## config.mk

```make
export PLATFORM = asap7
export DESIGN_NAME = if_stage
export DESIGN_NICKNAME = d
export VERILOG_FILES = /design/src/rtl/if_stage_pkg.sv /design/src/rtl/if_stage_if_id_reg.sv /design/src/rtl/if_stage.sv
export SDC_FILE = /design/constraint.sdc
export NUM_CORES = 1
export LEC_CHECK = 0
export BUFFER_PORTS_ARGS = -buffer_cell BUFx2_ASAP7_75t_R
export CAP_MARGIN = 25
export CORE_MARGIN = 3
export CORE_UTILIZATION = 30
export CORNER = BC
export DETAILED_ROUTE_END_ITERATION = 10
export PLACE_DENSITY = 0.51
export SLEW_MARGIN = 20
export SYNTH_ARGS = -nofsm -noshare
export SYNTH_HDL_FRONTEND = slang
export SYNTH_HIERARCHICAL = 1
export SYNTH_MINIMUM_KEEP_SIZE = 0
export SYNTH_SLANG_ARGS = --single-unit
```

## constraint.sdc

```tcl
# times in ps, capacitances in fF
create_clock -name clk_87 -period 300 [get_ports clk_87]
set_input_delay 60 -clock clk_87 [delete_from_list [all_inputs] [get_ports clk_87]]
set_output_delay 60 -clock clk_87 [all_outputs]
set_load 3 [all_outputs]
```

## src/rtl/if_stage_pkg.sv

```systemverilog
// Shared MIPS front-end definitions: datapath widths, IF FSM state
// encodings and the NOP word. Files that need them import if_stage_pkg.
`ifndef WORD_WIDTH
`define WORD_WIDTH 32
`endif
`ifndef RADDR_WIDTH
`define RADDR_WIDTH 5
`endif

package if_stage_pkg;

  localparam int WORD_W  = `WORD_WIDTH;
  localparam int RADDR_W = `RADDR_WIDTH;

  localparam logic [WORD_W-1:0] NOP_WORD = '0;

  typedef enum logic {
    ST_FETCH = 1'b0,
    ST_HOLD  = 1'b1
  } if_state_t;

  // Sequential PC increment; wraps modulo 2^32.
  function automatic logic [WORD_W-1:0] pc_plus4(input logic [WORD_W-1:0] pc);
    return pc + WORD_W'(4);
  endfunction

endpackage

```

## src/rtl/if_stage_if_id_reg.sv

```systemverilog
// IF/ID pipeline register. load captures a new instruction and marks it
// valid, bubble clears only the valid flag, otherwise everything holds.
module if_id_reg
  import if_stage_pkg::*;
(
  input  logic              clk,
  input  logic              rst,
  input  logic              load,
  input  logic              bubble,
  input  logic [WORD_W-1:0] instr_in,
  input  logic [WORD_W-1:0] pc4_in,
  output logic [WORD_W-1:0] instr,
  output logic [WORD_W-1:0] pc4,
  output logic              valid
);

  // Pipeline register with load taking precedence over bubble.
  always_ff @(posedge clk or posedge rst) begin
    if (rst) begin
      instr <= NOP_WORD;
      pc4   <= '0;
      valid <= 1'b0;
    end else if (load) begin
      instr <= instr_in;
      pc4   <= pc4_in;
      valid <= 1'b1;
    end else if (bubble) begin
      valid <= 1'b0;
    end
  end

endmodule

```

## src/rtl/if_stage.sv

```systemverilog
// Instruction fetch stage: PC, fetch FSM, one-word hold buffer for words
// that arrive while the pipeline is stalled, and the IF/ID register.
// Optional feature macro: IF_PERF_CNT_EN adds the stall_cnt_87 counter.
//
//  state    | meaning
//  ST_FETCH | fetch request outstanding at PC
//  ST_HOLD  | fetched word parked in buffer while stalled, no request
module if_stage
  import if_stage_pkg::*;
#(
  parameter logic [`WORD_WIDTH-1:0] RESET_PC = 32'h0000_0000
) (
  input  logic                    clk_87,
  input  logic                    rst_87,
  input  logic                    stall_87,
  input  logic                    br_taken_87,
  input  logic [`WORD_WIDTH-1:0]  br_target_87,
  output logic                    imem_req_87,
  output logic [`WORD_WIDTH-1:0]  imem_addr_87,
  input  logic                    imem_ack_87,
  input  logic [`WORD_WIDTH-1:0]  imem_data_87,
  output logic [`WORD_WIDTH-1:0]  instr_id_87,
  output logic [`WORD_WIDTH-1:0]  pc4_id_87,
  output logic                    valid_id_87,
  output logic [`RADDR_WIDTH-1:0] r1_id_in_87,
  output logic [`RADDR_WIDTH-1:0] r2_id_in_87
`ifdef IF_PERF_CNT_EN
  ,
  output logic [`WORD_WIDTH-1:0]  stall_cnt_87
`endif
);

  if_state_t         state, state_nxt;
  logic              req_en;
  logic [WORD_W-1:0] pc;
  logic [WORD_W-1:0] pc_inc;
  logic [WORD_W-1:0] buf_instr;
  logic [WORD_W-1:0] buf_pc4;

  logic              id_load;
  logic              id_bubble;
  logic              id_from_buf;
  logic              pc_adv;
  logic              buf_load;
  logic [WORD_W-1:0] id_instr_in;
  logic [WORD_W-1:0] id_pc4_in;

  assign pc_inc       = pc_plus4(pc);
  assign imem_addr_87 = pc;

  // State register.
  always_ff @(posedge clk_87 or posedge rst_87) begin
    if (rst_87) state <= ST_FETCH;
    else        state <= state_nxt;
  end

  // Next-state logic; a redirect always returns to FETCH.
  always_comb begin
    state_nxt = state;
    if (br_taken_87) begin
      state_nxt = ST_FETCH;
    end else if (req_en) begin
      case (state)
        ST_FETCH: if (imem_ack_87 && stall_87) state_nxt = ST_HOLD;
        ST_HOLD:  if (!stall_87)               state_nxt = ST_FETCH;
        default:                               state_nxt = ST_FETCH;
      endcase
    end
  end

  // Output and datapath control decode; redirect outranks stall and ack.
  always_comb begin
    imem_req_87 = req_en && (state == ST_FETCH);
    id_load     = 1'b0;
    id_bubble   = 1'b0;
    id_from_buf = 1'b0;
    pc_adv      = 1'b0;
    buf_load    = 1'b0;
    if (br_taken_87) begin
      id_bubble = 1'b1;
    end else if (req_en) begin
      case (state)
        ST_FETCH: begin
          if (imem_ack_87) begin
            pc_adv = 1'b1;
            if (stall_87) buf_load = 1'b1;
            else          id_load  = 1'b1;
          end else if (!stall_87) begin
            id_bubble = 1'b1;
          end
        end
        ST_HOLD: begin
          if (!stall_87) begin
            id_load     = 1'b1;
            id_from_buf = 1'b1;
          end
        end
        default: ;
      endcase
    end
  end

  // Requests start on the first edge after reset is released.
  always_ff @(posedge clk_87 or posedge rst_87) begin
    if (rst_87) req_en <= 1'b0;
    else        req_en <= 1'b1;
  end

  // Program counter; redirect targets are forced word aligned.
  always_ff @(posedge clk_87 or posedge rst_87) begin
    if (rst_87)           pc <= RESET_PC;
    else if (br_taken_87) pc <= br_target_87 & ~WORD_W'(3);
    else if (pc_adv)      pc <= pc_inc;
  end

  // Hold buffer for a word acked during a stall; dropped on redirect.
  always_ff @(posedge clk_87 or posedge rst_87) begin
    if (rst_87) begin
      buf_instr <= NOP_WORD;
      buf_pc4   <= '0;
    end else if (br_taken_87) begin
      buf_instr <= NOP_WORD;
      buf_pc4   <= '0;
    end else if (buf_load) begin
      buf_instr <= imem_data_87;
      buf_pc4   <= pc_inc;
    end
  end

  assign id_instr_in = id_from_buf ? buf_instr : imem_data_87;
  assign id_pc4_in   = id_from_buf ? buf_pc4   : pc_inc;

  if_id_reg u_if_id_reg (
    .clk      (clk_87),
    .rst      (rst_87),
    .load     (id_load),
    .bubble   (id_bubble),
    .instr_in (id_instr_in),
    .pc4_in   (id_pc4_in),
    .instr    (instr_id_87),
    .pc4      (pc4_id_87),
    .valid    (valid_id_87)
  );

  assign r1_id_in_87 = instr_id_87[25:21];
  assign r2_id_in_87 = instr_id_87[20:16];

`ifdef IF_PERF_CNT_EN
  // Saturating count of stalled cycles.
  always_ff @(posedge clk_87 or posedge rst_87) begin
    if (rst_87)
      stall_cnt_87 <= '0;
    else if (stall_87 && (stall_cnt_87 != {WORD_W{1'b1}}))
      stall_cnt_87 <= stall_cnt_87 + WORD_W'(1);
  end
`endif

endmodule

```

### Word level (Yosys, flattened, before mapping)

Index checks and enable logic that the tools add are counted.

| cells by class | value |
|---|---|
| add/sub/neg operators | 1 |
| multiplexer cells | 35 |
| bitwise gates (word level) | 1 |
| reduce and logical (&&, ||, !) cells | 6 |

Operators by type and width:

| cell | count |
|---|---|
| 32-bit 2-to-1 mux | 8 |
| 32-bit by 3-bit adder with 32-bit output (second input constant) | 1 |
| 1-bit 2-to-1 mux | 25 |
| 2-bit nonzero test | 4 |
| 1-bit case mux with 2 select lines | 2 |
| 1-bit logical AND | 2 |
| 1-bit inverter | 1 |

| storage, ports and cells | value |
|---|---|
| logic and storage cells | 51 |
| bits of input ports | 69 |
| output and inout bits | 108 |
| bits in registers | 163 |

### Depth between registers and ports, before layout

Gate-level depths: netlist (run 1).

| depth | value |
|---|---|
| depth in word-level cells | 7 |
| gate-level depth with buffers | 10 |
| depth with buffers taken out | 6 |

### Cells and area by module

The synthesis (run 1) kept the hierarchy.

By module, submodules not included:

| module | area an instance (um^2) | sequential area each (um^2) | cells each | instances |
|---|---|---|---|---|
| if_stage | 91.358 | 36.013 | 688 | 1 |
| if_id_reg | 42.195 | 24.640 | 276 | 1 |

### Least setup slack after synthesis (run 1)

No wires, ideal clock.

| timing | value |
|---|---|
| path type | register to register |
| start | reg pc[22] (netlist: imem_addr_87[22]) |
| end | reg u_if_id_reg.pc4[30] |
| stages on the path, launching flop included | 8 |
| path slack | 49.7 ps |
| path buffers | 1 |
| setup time | 5.2 ps |
| required time | 294.8 ps |
| period minus slack after synthesis | 250.3 ps |
| arrival | 245.1 ps |
| cell sequence | DFFASRHQNx1 OR5x1 OR3x1 OR4x1 BUFx6f OR4x1 OA211x2 OA21x2 |

| between the ends | value |
|---|---|
| longest elaborated chain between the ends | 2 |

Ends and longest elaborated chain:

| item | line | RTL |
|---|---|---|
| from (decl) | if_stage.sv:35 | `logic [WORD_W-1:0] pc;` |
| from (signal assigned) | if_stage.sv:112 | `else if (br_taken_87) pc <= br_target_87 & ~WORD_W'(3);` |
| from (signal assigned) | if_stage.sv:113 | `else if (pc_adv) pc <= pc_inc;` |
| 32-bit by 3-bit adder with 32-bit output | if_stage_pkg.sv:24 | `return pc + WORD_W'(4);` |
| 32-bit 2-to-1 mux | if_stage.sv:131 | `assign id_pc4_in = id_from_buf ? buf_pc4 : pc_inc;` |
| named net id_pc4_in[30] | if_stage.sv:46 | `logic [WORD_W-1:0] id_pc4_in;` |
| to (signal assigned) | if_stage_if_id_reg.sv:25 | `pc4 <= pc4_in;` |
| to (decl) | if_stage_if_id_reg.sv:13 | `output logic [WORD_W-1:0] pc4,` |

The timed path passes the listed nets, and every way through them passes these cells.
A chain may end at the register's enable or synchronous reset.

### Worst setup path in the final report (run 1)

| timing | value |
|---|---|
| start | reg pc[15] (netlist: imem_addr_87[15]) |
| end | reg u_if_id_reg.pc4[30] |

The elaborated chain is that of the path after synthesis.

==> results of run 1 <==
metal layers:
layer,up-vias,wire length [um]
M7,-,0
M6,0,0
M5,2,165
M4,101,388
M3,423,1430
M2,5213,1430
M1,3610,-
stage by stage:
stage / setup WS, ps / power, mW
floorplan: 49.7 / 1.35
global placement: 40.7 / 1.53
detailed placement: 39.1 / 1.54
CTS: 33.5 / 2.28
global route: 26.1 / 2.34
finish: 32.2 / 2.24
where the power goes:
part / switching (mW) / internal, mW / total (mW)
registers: 0.0890 / 0.758 / 0.847
clock network: 0.352 / 0.390 / 0.742
logic: 0.343 / 0.312 / 0.655
flip-flops by register name, summed over array words and instances (netlist names):
name / flops
u_if_id_reg/pc4: 32
u_if_id_reg/instr: 32
state: 1
imem_addr_87: 30
u_if_id_reg/valid: 1
buf_instr: 32
buf_pc4: 31
req_en: 1
worst reg2reg max path, stage by stage (launching register included):
cell and delay [ps]:
DFFASRHQNx1_ASAP7_75t_R 54, OR4x2_ASAP7_75t_R 45, OR3x1_ASAP7_75t_R 34, OR4x1_ASAP7_75t_R 52, OR4x1_ASAP7_75t_R 34, OA211x2_ASAP7_75t_R 26, OA21x2_ASAP7_75t_R 17
cell usage after synthesis (2+ instances only):
master,n
BUFx12f_ASAP7_75t_R,6
AO221x1_ASAP7_75t_R,3
BUFx6f_ASAP7_75t_R,3
OA22x2_ASAP7_75t_R,2
AOI211x1_ASAP7_75t_R,3
AO21x1_ASAP7_75t_R,74
NOR3x1_ASAP7_75t_R,3
OR2x2_ASAP7_75t_R,21
AO32x1_ASAP7_75t_R,4
NOR2x1_ASAP7_75t_R,67
OA21x2_ASAP7_75t_R,88
OR4x1_ASAP7_75t_R,18
AND4x1_ASAP7_75t_R,2
BUFx2_ASAP7_75t_R,61
OAI21x1_ASAP7_75t_R,15
AOI21x1_ASAP7_75t_R,11
AND2x2_ASAP7_75t_R,28
OA31x2_ASAP7_75t_R,4
XNOR2x2_ASAP7_75t_R,20
AND3x1_ASAP7_75t_R,12
OR3x1_ASAP7_75t_R,47
AO22x1_ASAP7_75t_R,9
INVx1_ASAP7_75t_R,115
OA211x2_ASAP7_75t_R,49
TIEHIx1_ASAP7_75t_R,2
NAND2x1_ASAP7_75t_R,116
BUFx3_ASAP7_75t_R,11
DFFASRHQNx1_ASAP7_75t_R,160
OR5x1_ASAP7_75t_R,4
cell usage in the layout (no fill, tap or decap), types with 29 or more instances in the layout:
master	n
OA211x2_ASAP7_75t_R	49
NAND2x1_ASAP7_75t_R	115
INVx1_ASAP7_75t_R	112
BUFx2_ASAP7_75t_R	172
OA21x2_ASAP7_75t_R	88
BUFx3_ASAP7_75t_R	29
AO21x1_ASAP7_75t_R	74
TIEHIx1_ASAP7_75t_R	161
DFFASRHQNx1_ASAP7_75t_R	160
NOR2x1_ASAP7_75t_R	67
OR3x1_ASAP7_75t_R	47
kinds of logic (layout without fill, tap and decap cells):
family,count (synthesis),in the layout,synth area share [%]
flip-flops,160,160,45.4
XOR/XNOR,21,21,2.52
buffers and inverters,198,356,9.45
AO/OA/AOI/OAI,263,263,21.1
AND/OR/NAND/NOR,319,319,21.4
other,3,163,0.0983
worst paths after layout:
path                                               start                              end  slack [ps]  depth (start not counted)
min                                     br_target_87[23]     imem_addr_87[23]$_DFFE_PP0P_           6                          2
min reg2reg                u_if_id_reg/valid$_DFFE_PP0P_    u_if_id_reg/valid$_DFFE_PP0P_          39                          1
max reg2reg                 imem_addr_87[15]$_DFFE_PP0P_  u_if_id_reg/pc4[30]$_DFFE_PP0P_          32                          6
max in group asynchronous                         rst_87     imem_addr_87[18]$_DFFE_PP0P_         205                          3
max                         imem_addr_87[15]$_DFFE_PP0P_  u_if_id_reg/pc4[30]$_DFFE_PP0P_          32                          6
min in group asynchronous                         rst_87        buf_instr[31]$_DFFE_PP0P_          13                          2
cell type report:
class | count | area [um^2] | share of cell area [%]
sequential | 160 | 60.7 | 38.1
multi-input combinational | 603 | 60.2 | 37.8
timing repair buffer | 208 | 16.1 | 10.1
tie | 163 | 7.13 | 4.48
inverter | 116 | 5.15 | 3.23
tap | 154 | 4.49 | 2.82
clock buffer | 19 | 3.83 | 2.41
clock inverter | 13 | 1.63 | 1.03
==> run_results.csv, run 1 <==
group,metric,value,unit
outcome,outcome,"finished, final reports clean",
global_routing,grt.busiest_layer,"M2",
placement,buffer_ports.inserted,172,
worst_setup_path,cpMaxStageDelayCell,"DFFASRHQNx1_ASAP7_75t_R",
routing,wirelength,3420,um
worst_setup_path,worst-path-max-fanout,11,
final_layout,stdcell_area,159,um^2
global_routing,wire_length_of_the_first_global_routing_pass,5180,um
worst_setup_path,crit_family,"simple AND/OR/NAND/NOR gates",
final_layout,final_util,36.4,%
logic_synthesis,synth-seq-cells,160,
global_routing,grt_start_max_net_pins,49,
global_routing,grt_m4_usage,3.12,%
logic_synthesis,synth_warnings,33,
worst_setup_path,timing_worst_setup_path_type,"reg2reg",
timing,finalHoldViolCount,0,
floorplanning,fp.dieArea,734,um^2
placement,dp.final_hpwl,2600,um
timing,tightest_slew,123,ps
timing,timing.setup.tns,0,ps
placement,dpl.cell_count,1404,
routing,wl_per_cell,2.38,um
clock_tree,post_cts_hold_buffer_count,0,
routing,drc,0,
clock_tree,cts_tree,"done",
routing,detailedRoute.firstPassIterationCount,4,
pwr,irDropWorstVdd,4.31,mV
clock_tree,clk_transition_reported_paths,14,ps
logic_synthesis,synthCells,964,
global_routing,gr-usage-all-layers,5.61,%
floorplanning,design.core.area,438,um^2
worst_setup_path,critical_path_arrival,327,ps
timing,fin_worst_skew,4.08,ps
global_routing,grt_util_m2,12.9,%
timing,max_freq,3730,MHz
global_routing,vias_in_the_first_global_route,8600,
logic_synthesis,synth_top_flop_cell,"DFFASRHQNx1_ASAP7_75t_R",
hold_path,hp-class,"in2reg",
clock_tree,cts-buffers-inserted,17,
timing,slew_violations,0,
placement,place_congestion,0.522,
clock_tree,htreeDepth,4,
routing,vias,9349,
final_layout,n_antenna_cell,0,
clock_tree,tritoncts_num_sinks,160,
worst_setup_path,critical_path_startpoint_category,"flop",
logic_synthesis,synth_sequential_area_ratio,45.4,%
final_layout,synthToLayoutAreaGrowth,19.2,%
final_layout,final_net_count,1338,
worst_setup_path,critical_path_required,359,ps
worst_setup_path,critPathCaptureType,"flop",
floorplanning,ioPinCount,177,
clock_tree,postCtsSetupBuffers,0,
floorplanning,row_count,77,
floorplanning,die-width,27.1,um
floorplanning,dieHeight,27.1,um
routing,drt_iter0_markers,204,
final_layout,final.fill_count,2239,
global_routing,overflow,0,
final_layout,final_layout_size_suffix_gt1_share,35.9,%
logic_synthesis,syn-mean-instance-area,0.139,um^2
timing,finalCriticalPeriod,268,ps
routing,detail_routed_via_count_per_cell,6.51,
worst_setup_path,critPathMostFrequentCell,"OR4x1_ASAP7_75t_R",
logic_synthesis,synth-async-reset-ratio,100,%
worst_setup_path,critPathMaxStageDelay,54,ps
placement,dpl_cell_area,154,um^2
timing,part_of_the_cycle_the_worst_path_needs,89.3,%
worst_setup_path,worst_path_cell_trace,"OR4x2 -> OR3x1 -> OR4x1 -> OR4x1 -> OA211x2 -> OA21x2",
logic_synthesis,synth.area.top_cells,"DFFASRHQNx1_ASAP7_75t_R (45%), NAND2x1_ASAP7_75t_R (7.6%), OA21x2_ASAP7_75t_R (6.7%)",
timing,grt_setup_unrepaired,"false",
clock_tree,cts-root-to-sink-buffers,2,
clock_tree,cts-resized-gates,0,
worst_setup_path,cp.buffers_inverters,0,
clock_tree,worst_skew_pair.late_latency,65,ps
logic_synthesis,synth_area_leader_cell,"DFFASRHQNx1_ASAP7_75t_R",
pwr,static-leakage-power,77.8,nW
timing,timing.max_slew.rel_slack,61.7,%
timing,holdWs,6.03,ps
logic_synthesis,synth_area,134,um^2
logic_synthesis,area_share_of_the_largest_cell_type_after_synthesis,45.4,%
floorplanning,initial_utilization,30.5,%
timing,setup-violations-final,0,
flow_run,maxCapViolCount,0,
pwr,pwr_density_cell,14100,nW/um^2
final_layout,final_cell_count_no_fill,1436,
logic_synthesis,post_synth_cell_types,35,
routing,antenna_violating_nets_post_route,0,
global_routing,groute.layer.m3.usage,9.68,%
clock_tree,ctsRootBufferMaster,"BUFx4_ASAP7_75t_R",
Note: power is estimated with default switching activity, not from simulation.
==> inputs of run 2 (changes only) <==
BUFFER_PORTS_ARGS = not set   (was -buffer_cell BUFx2_ASAP7_75t_R)
CELL_PAD_IN_SITES_DETAIL_PLACEMENT = 0   (was not set)
CELL_PAD_IN_SITES_GLOBAL_PLACEMENT = 1   (was not set)
DONT_BUFFER_PORTS = 1   (was not set)
PLACE_DENSITY = 0.55   (was 0.51)
==> run 2 against run 1 <==
  * Sequential share of layout area increased by 1.9 points
  * Flip-flop and latch count unchanged
  * Fmax increased by 1.3%
  * Via count decreased by 1.9%
  * Critical endpoint is now imem_addr_87[30]$_DFFE_PP0P_
  * Largest cell class unchanged
==> run_results.csv, run 2 (same netlist as run 1, synthesis figures left out) <==
group,metric,value,unit
floorplanning,die-width,27.1,um
routing,vias,9174,
timing,final.setup.worst_slack,35.7,ps
worst_setup_path,critPathCaptureType,"flop",
routing,wl_m4,440,um
placement,place_worst_setup_slack,41.6,ps
pwr,switchingPower,0.733,mW
final_layout,n_antenna_cell,0,
timing,grt_setup_unrepaired,"false",
floorplanning,fp.dieArea,734,um^2
pwr,power_switching_share,33.8,%
clock_tree,cts-root-to-sink-buffers,2,
clock_tree,cts-buffers-inserted,17,
clock_tree,clk_transition_reported_paths,12,ps
routing,wl_per_cell,2.70,um
clock_tree,ctsRootBufferMaster,"BUFx4_ASAP7_75t_R",
timing,finalHoldViolCount,0,
pwr,power,2.17,mW
worst_setup_path,worst_setup_path_startpoint,"imem_addr_87[15]$_DFFE_PP0P_",
pwr,power_frac_comb,25.3,%
placement,dp.final_hpwl,2580,um
timing,slew_violations,0,
clock_tree,post_cts_hold_buffer_count,61,
global_routing,grt_start_max_net_pins,44,
outcome,outcome,"finished, final reports clean",
clock_tree,tritoncts_num_sinks,160,
floorplanning,initial_utilization,30.5,%
routing,m2Wirelength,1540,um
floorplanning,dieHeight,27.1,um
routing,antenna_violating_nets_post_route,0,
final_layout,synthToLayoutAreaGrowth,13.6,%
clock_tree,worst_skew_pair.late_latency,66,ps
routing,drt_iter0_markers,145,
routing,wl_m3,1470,um
worst_setup_path,critical_path_startpoint_category,"flop",
timing,timing.max_slew.rel_slack,53.4,%
pwr,irDropWorstVdd,6.04,mV
pwr,seqPwrFrac,39.1,%
worst_setup_path,critical_path_required,361,ps
floorplanning,design.core.area,438,um^2
timing,tightest_slew,149,ps
placement,buffer_ports.inserted,0,
pwr,power.share.clock,35.7,%
pwr,static-leakage-power,73.4,nW
floorplanning,ioPinCount,177,
final_layout,multi_input_area,60.2,um^2
clock_tree,htreeDepth,4,
pwr,p_int,1.44,mW
worst_setup_path,worst_path_cell_trace,"OR4x2 -> OR3x1 -> OR4x1 -> BUFx3 -> OR5x1 -> OA211x2",
timing,part_of_the_cycle_the_worst_path_needs,88.1,%
clock_tree,cts-resized-gates,0,
timing,max_freq,3780,MHz
timing,setup-violations-final,0,
timing,timing.setup.tns,0,ps
routing,detailedRoute.firstPassIterationCount,4,
placement,dpl.cell_count,1234,
routing,detail_routed_via_count_per_cell,6.88,
clock_tree,postCtsSetupBuffers,0,
final_layout,mostFrequentLayoutCell,"TIEHIx1_ASAP7_75t_R",
worst_setup_path,critical_path_arrival,325,ps
timing,finalCriticalPeriod,264,ps
worst_setup_path,timing_worst_setup_path_type,"reg2reg",
final_layout,final_net_count,1235,
global_routing,gr-usage-all-layers,5.95,%
final_layout,final-seq-area,60.7,um^2
worst_setup_path,critPathMaxStageDelay,54,ps
final_layout,commonest_cells_after_routing_fill_and_taps_aside,"TIEHIx1_ASAP7_75t_R (161), DFFASRHQNx1_ASAP7_75t_R (160), NAND2x1_ASAP7_75t_R (115), INVx1_ASAP7_75t_R (112), OA21x2_ASAP7_75t_R (88)",
final_layout,top_regs,"buf_instr: 32 flops, u_if_id_reg/instr: 32 flops, u_if_id_reg/pc4: 32 flops",
worst_setup_path,cpMaxStageDelayCell,"DFFASRHQNx1_ASAP7_75t_R",
placement,place_congestion,0.524,
flow_run,maxCapViolCount,0,
routing,wirelength,3600,um
final_layout,final.fill_count,2182,
global_routing,wire_length_of_the_first_global_routing_pass,5280,um
final_layout,final_layout_size_suffix_gt1_share,30.3,%
timing,fin_worst_skew,3.40,ps
pwr,pwr_density_cell,14300,nW/um^2
floorplanning,row_count,77,
worst_setup_path,worst-path-max-fanout,7,
global_routing,vias_in_the_first_global_route,8112,
hold_path,hp-class,"in2async",
final_layout,final_cell_count_no_fill,1333,
routing,drc,0,
worst_setup_path,rr_startpoint,"imem_addr_87[15]$_DFFE_PP0P_",
clock_tree,cts_tree,"done",
global_routing,overflow,0,
## run 2: cell types whose count changed in the layout (fill, tap and decap cells not counted), sizes merged
cell,before,now
BUF,227,130
CKINVDC,2,0
INV,127,123
## run 2: final cells by class
type                    count  area share, %
clock inverters             7          0.365
well taps                 154           2.96
multi-input cells         603           39.7
clock buffers              25           3.09
flip-flops and latches    160           40.0
inverters                 116           3.39
repair buffers            105           5.83
tie cells                 163           4.70
## run 2: per-layer routing
layer / GRT usage, % / vias up / part of all wire (%)
M1: - / 3404 / -
M2: 13.6 / 5221 / 43
M3: 9.91 / 449 / 41
M4: 3.95 / 98 / 12
M5: 2.06 / 2 / 4.1
M6: 0 / 0 / 0
M7: 0 / - / 0
## run 2: path summary, 6_finish.rpt
path | endpoint | slack, ps | cells after the start
min reg2reg | u_if_id_reg/valid$_DFFE_PP0P_ | 39 | 1
min | buf_instr[17]$_DFFE_PP0P_ | 6 | 1
max in group asynchronous | u_if_id_reg/pc4[15]$_DFFE_PP0P_ | 195 | 3
min in group clk_87 | imem_addr_87[28]$_DFFE_PP0P_ | 8 | 2
max | imem_addr_87[30]$_DFFE_PP0P_ | 36 | 6
max reg2reg | imem_addr_87[30]$_DFFE_PP0P_ | 36 | 6
## run 2: power by group through the flow
stage	clock network, mW	registers [mW]	logic (mW)
2_1_floorplan	0	0.851	0.497
3_3_place_gp	0	0.862	0.538
3_5_place_dp	0	0.864	0.538
4_1_cts	0.794	0.849	0.560
5_1_grt	0.824	0.855	0.586
6_report	0.774	0.848	0.548
## run 2: worst max-delay path: cells and delay by family (launching register included)
| family | cells | cell delay [ps] |
|---|---|---|
| buffers and inverters | 1 | 24 |
| AO/OA/AOI/OAI | 1 | 26 |
| flip-flops | 1 | 54 |
| AND/OR/NAND/NOR | 4 | 152 |
## run 2: through the flow
| stage | hold WS, ps | instance area, um^2 | utilization (%) |
|---|---|---|---|
| after floorplan | 37.0 | 141 | - |
| after global placement | 38.5 | 142 | 32.3 |
| after detailed placement | 39.1 | 142 | 32.3 |
| after CTS | 0.107 | 151 | 34.6 |
| after global routing | 0.115 | 152 | 34.7 |
| final | 6.49 | 152 | 34.7 |
==> inputs of run 3 (changes only) <==
PLACE_DENSITY = 0.61   (was 0.55)
==> run 3 against run 2 <==
  * Clock skew up 1.5 ps
  * Global-route usage down 0.33 points
  * Sequential share of layout area up 0.34 points
  * Critical path depth unchanged
  * First-iteration DRC count up 4.8%
  * Critical endpoint is now u_if_id_reg/pc4[30]$_DFFE_PP0P_
  * Via count down 0.97%
  * Largest power group unchanged
  * Cell count down 0.90%
==> run_results.csv, run 3 (same netlist as run 1, synthesis figures left out) <==
group,metric,value,unit
outcome,outcome,"finished, final reports clean",
clock_tree,cts-root-to-sink-buffers,2,
global_routing,grt_start_max_net_pins,44,
timing,part_of_the_cycle_the_worst_path_needs,89.7,%
timing,finalCriticalPeriod,269,ps
placement,place_worst_setup_slack,40.1,ps
final_layout,final_net_count,1223,
final_layout,final_layout_size_suffix_gt1_share,29.6,%
floorplanning,initial_utilization,30.5,%
global_routing,vias_in_the_first_global_route,7987,
floorplanning,die-width,27.1,um
global_routing,gr-usage-all-layers,5.63,%
routing,m2Wirelength,1430,um
timing,grt_setup_unrepaired,"false",
pwr,pwr_density_cell,14100,nW/um^2
flow_run,maxCapViolCount,0,
routing,wl_m3,1520,um
routing,detail_routed_via_count_per_cell,6.88,
worst_setup_path,critical_path_startpoint_category,"flop",
clock_tree,cts-buffers-inserted,17,
final_layout,synthToLayoutAreaGrowth,12.7,%
routing,wl_per_cell,2.63,um
pwr,power,2.12,mW
floorplanning,dieHeight,27.1,um
placement,dpl.cell_count,1233,
global_routing,wire_length_of_the_first_global_routing_pass,5110,um
worst_setup_path,crit_family,"simple AND/OR/NAND/NOR gates",
floorplanning,ioPinCount,177,
timing,max_freq,3720,MHz
global_routing,overflow,0,
final_layout,final_cell_count_no_fill,1321,
worst_setup_path,cp.buffers_inverters,0,
final_layout,n_antenna_cell,0,
final_layout,commonest_cells_after_routing_fill_and_taps_aside,"TIEHIx1_ASAP7_75t_R (161), DFFASRHQNx1_ASAP7_75t_R (160), NAND2x1_ASAP7_75t_R (115), INVx1_ASAP7_75t_R (112), OA21x2_ASAP7_75t_R (88)",
hold_path,hp-class,"in2reg",
final_layout,mostFrequentLayoutCell,"TIEHIx1_ASAP7_75t_R",
routing,wl_m4,380,um
worst_setup_path,cpMaxStageDelayCell,"DFFASRHQNx1_ASAP7_75t_R",
routing,drt_iter0_markers,152,
routing,antenna_violating_nets_post_route,0,
routing,vias,9085,
timing,timing.max_slew.rel_slack,49.7,%
routing,wirelength,3480,um
clock_tree,ctsRootBufferMaster,"BUFx4_ASAP7_75t_R",
timing,holdWs,5.69,ps
floorplanning,fp.dieArea,734,um^2
worst_setup_path,critical_path_arrival,328,ps
floorplanning,row_count,77,
timing,fin_worst_skew,4.91,ps
worst_setup_path,critPathCaptureType,"flop",
routing,drc,0,
clock_tree,post_cts_hold_buffer_count,41,
routing,detailedRoute.firstPassIterationCount,3,
worst_setup_path,critPathMostFrequentCell,"OR4x1_ASAP7_75t_R",
floorplanning,design.core.area,438,um^2
clock_tree,postCtsSetupBuffers,0,
worst_setup_path,critical_path_required,359,ps
clock_tree,cts_tree,"done",
pwr,static-leakage-power,72.4,nW
clock_tree,tritoncts_num_sinks,160,
timing,tightest_slew,161,ps
worst_setup_path,worst-path-max-fanout,11,
clock_tree,cts-resized-gates,0,
timing,finalHoldViolCount,0,
placement,dp.final_hpwl,2530,um
timing,setup-violations-final,0,
placement,place_congestion,0.531,
timing,timing.setup.tns,0,ps
worst_setup_path,timing_worst_setup_path_type,"reg2reg",
placement,buffer_ports.inserted,0,
clock_tree,htreeDepth,4,
worst_setup_path,worst_path_cell_trace,"OR4x2 -> OR3x1 -> OR4x1 -> OR4x1 -> OA211x2 -> OA21x2",
worst_setup_path,critPathMaxStageDelay,54,ps
timing,slew_violations,0,
pwr,irDropWorstVdd,3.59,mV
final_layout,top_regs,"buf_instr: 32 flops, u_if_id_reg/instr: 32 flops, u_if_id_reg/pc4: 32 flops",
clock_tree,worst_skew_pair.late_latency,66,ps
timing,final.setup.worst_slack,31.0,ps
clock_tree,clk_transition_reported_paths,14,ps
final_layout,final.fill_count,2124,
## run 3: changes by cell type in the layout (fill, tap and decap cells not counted), sizes merged
| cell | previous run | this run |
|---|---|---|
| BUF | 130 | 114 |
| INV | 123 | 127 |
## run 3: worst paths after layout
kind / cells after the start / slack [ps] / endpoint / from
hold / removal: 1 / 6 / imem_addr_87[3]$_DFFE_PP0P_ / br_taken_87
setup reg to reg: 6 / 31 / u_if_id_reg/pc4[30]$_DFFE_PP0P_ / imem_addr_87[15]$_DFFE_PP0P_
min in group asynchronous: 1 / 10 / u_if_id_reg/instr[17]$_DFFE_PP0P_ / rst_87
setup / recovery: 6 / 31 / u_if_id_reg/pc4[30]$_DFFE_PP0P_ / imem_addr_87[15]$_DFFE_PP0P_
max in group asynchronous: 3 / 196 / buf_pc4[20]$_DFFE_PP0P_ / rst_87
hold reg to reg: 1 / 38 / u_if_id_reg/valid$_DFFE_PP0P_ / u_if_id_reg/valid$_DFFE_PP0P_
## run 3: metal layers
layer,global-route usage (%),part of all wire (%)
M2,12.8,41
M3,9.97,44
M4,3.10,11
M5,1.88,4.1
M6,0,0
M7,0,0
## run 3: final cells by class
type,instances,area (um^2),share of cell area (%)
Clock buffer,21,3.92,2.61
Clock inverter,11,0.977,0.649
Multi-Input combinational cell,603,60.2,40.0
Tap cell,154,4.49,2.98
Sequential cell,160,60.7,40.3
Tie cell,163,7.13,4.74
Timing Repair Buffer,93,7.96,5.29
Inverter,116,5.15,3.42
## run 3: metrics by stage
step                      utilization [%]  instance area [um^2]
after floorplan                         -                   141
after global placement               32.3                   141
after detailed placement             32.3                   141
after CTS                            34.1                   149
after global routing                 34.4                   150
final                                34.4                   150
## run 3: power breakdown
part,internal (mW),total (mW),switching (mW)
logic,0.230,0.545,0.315
clock network,0.385,0.723,0.338
registers,0.758,0.847,0.0887
total,1.37,2.12,0.742
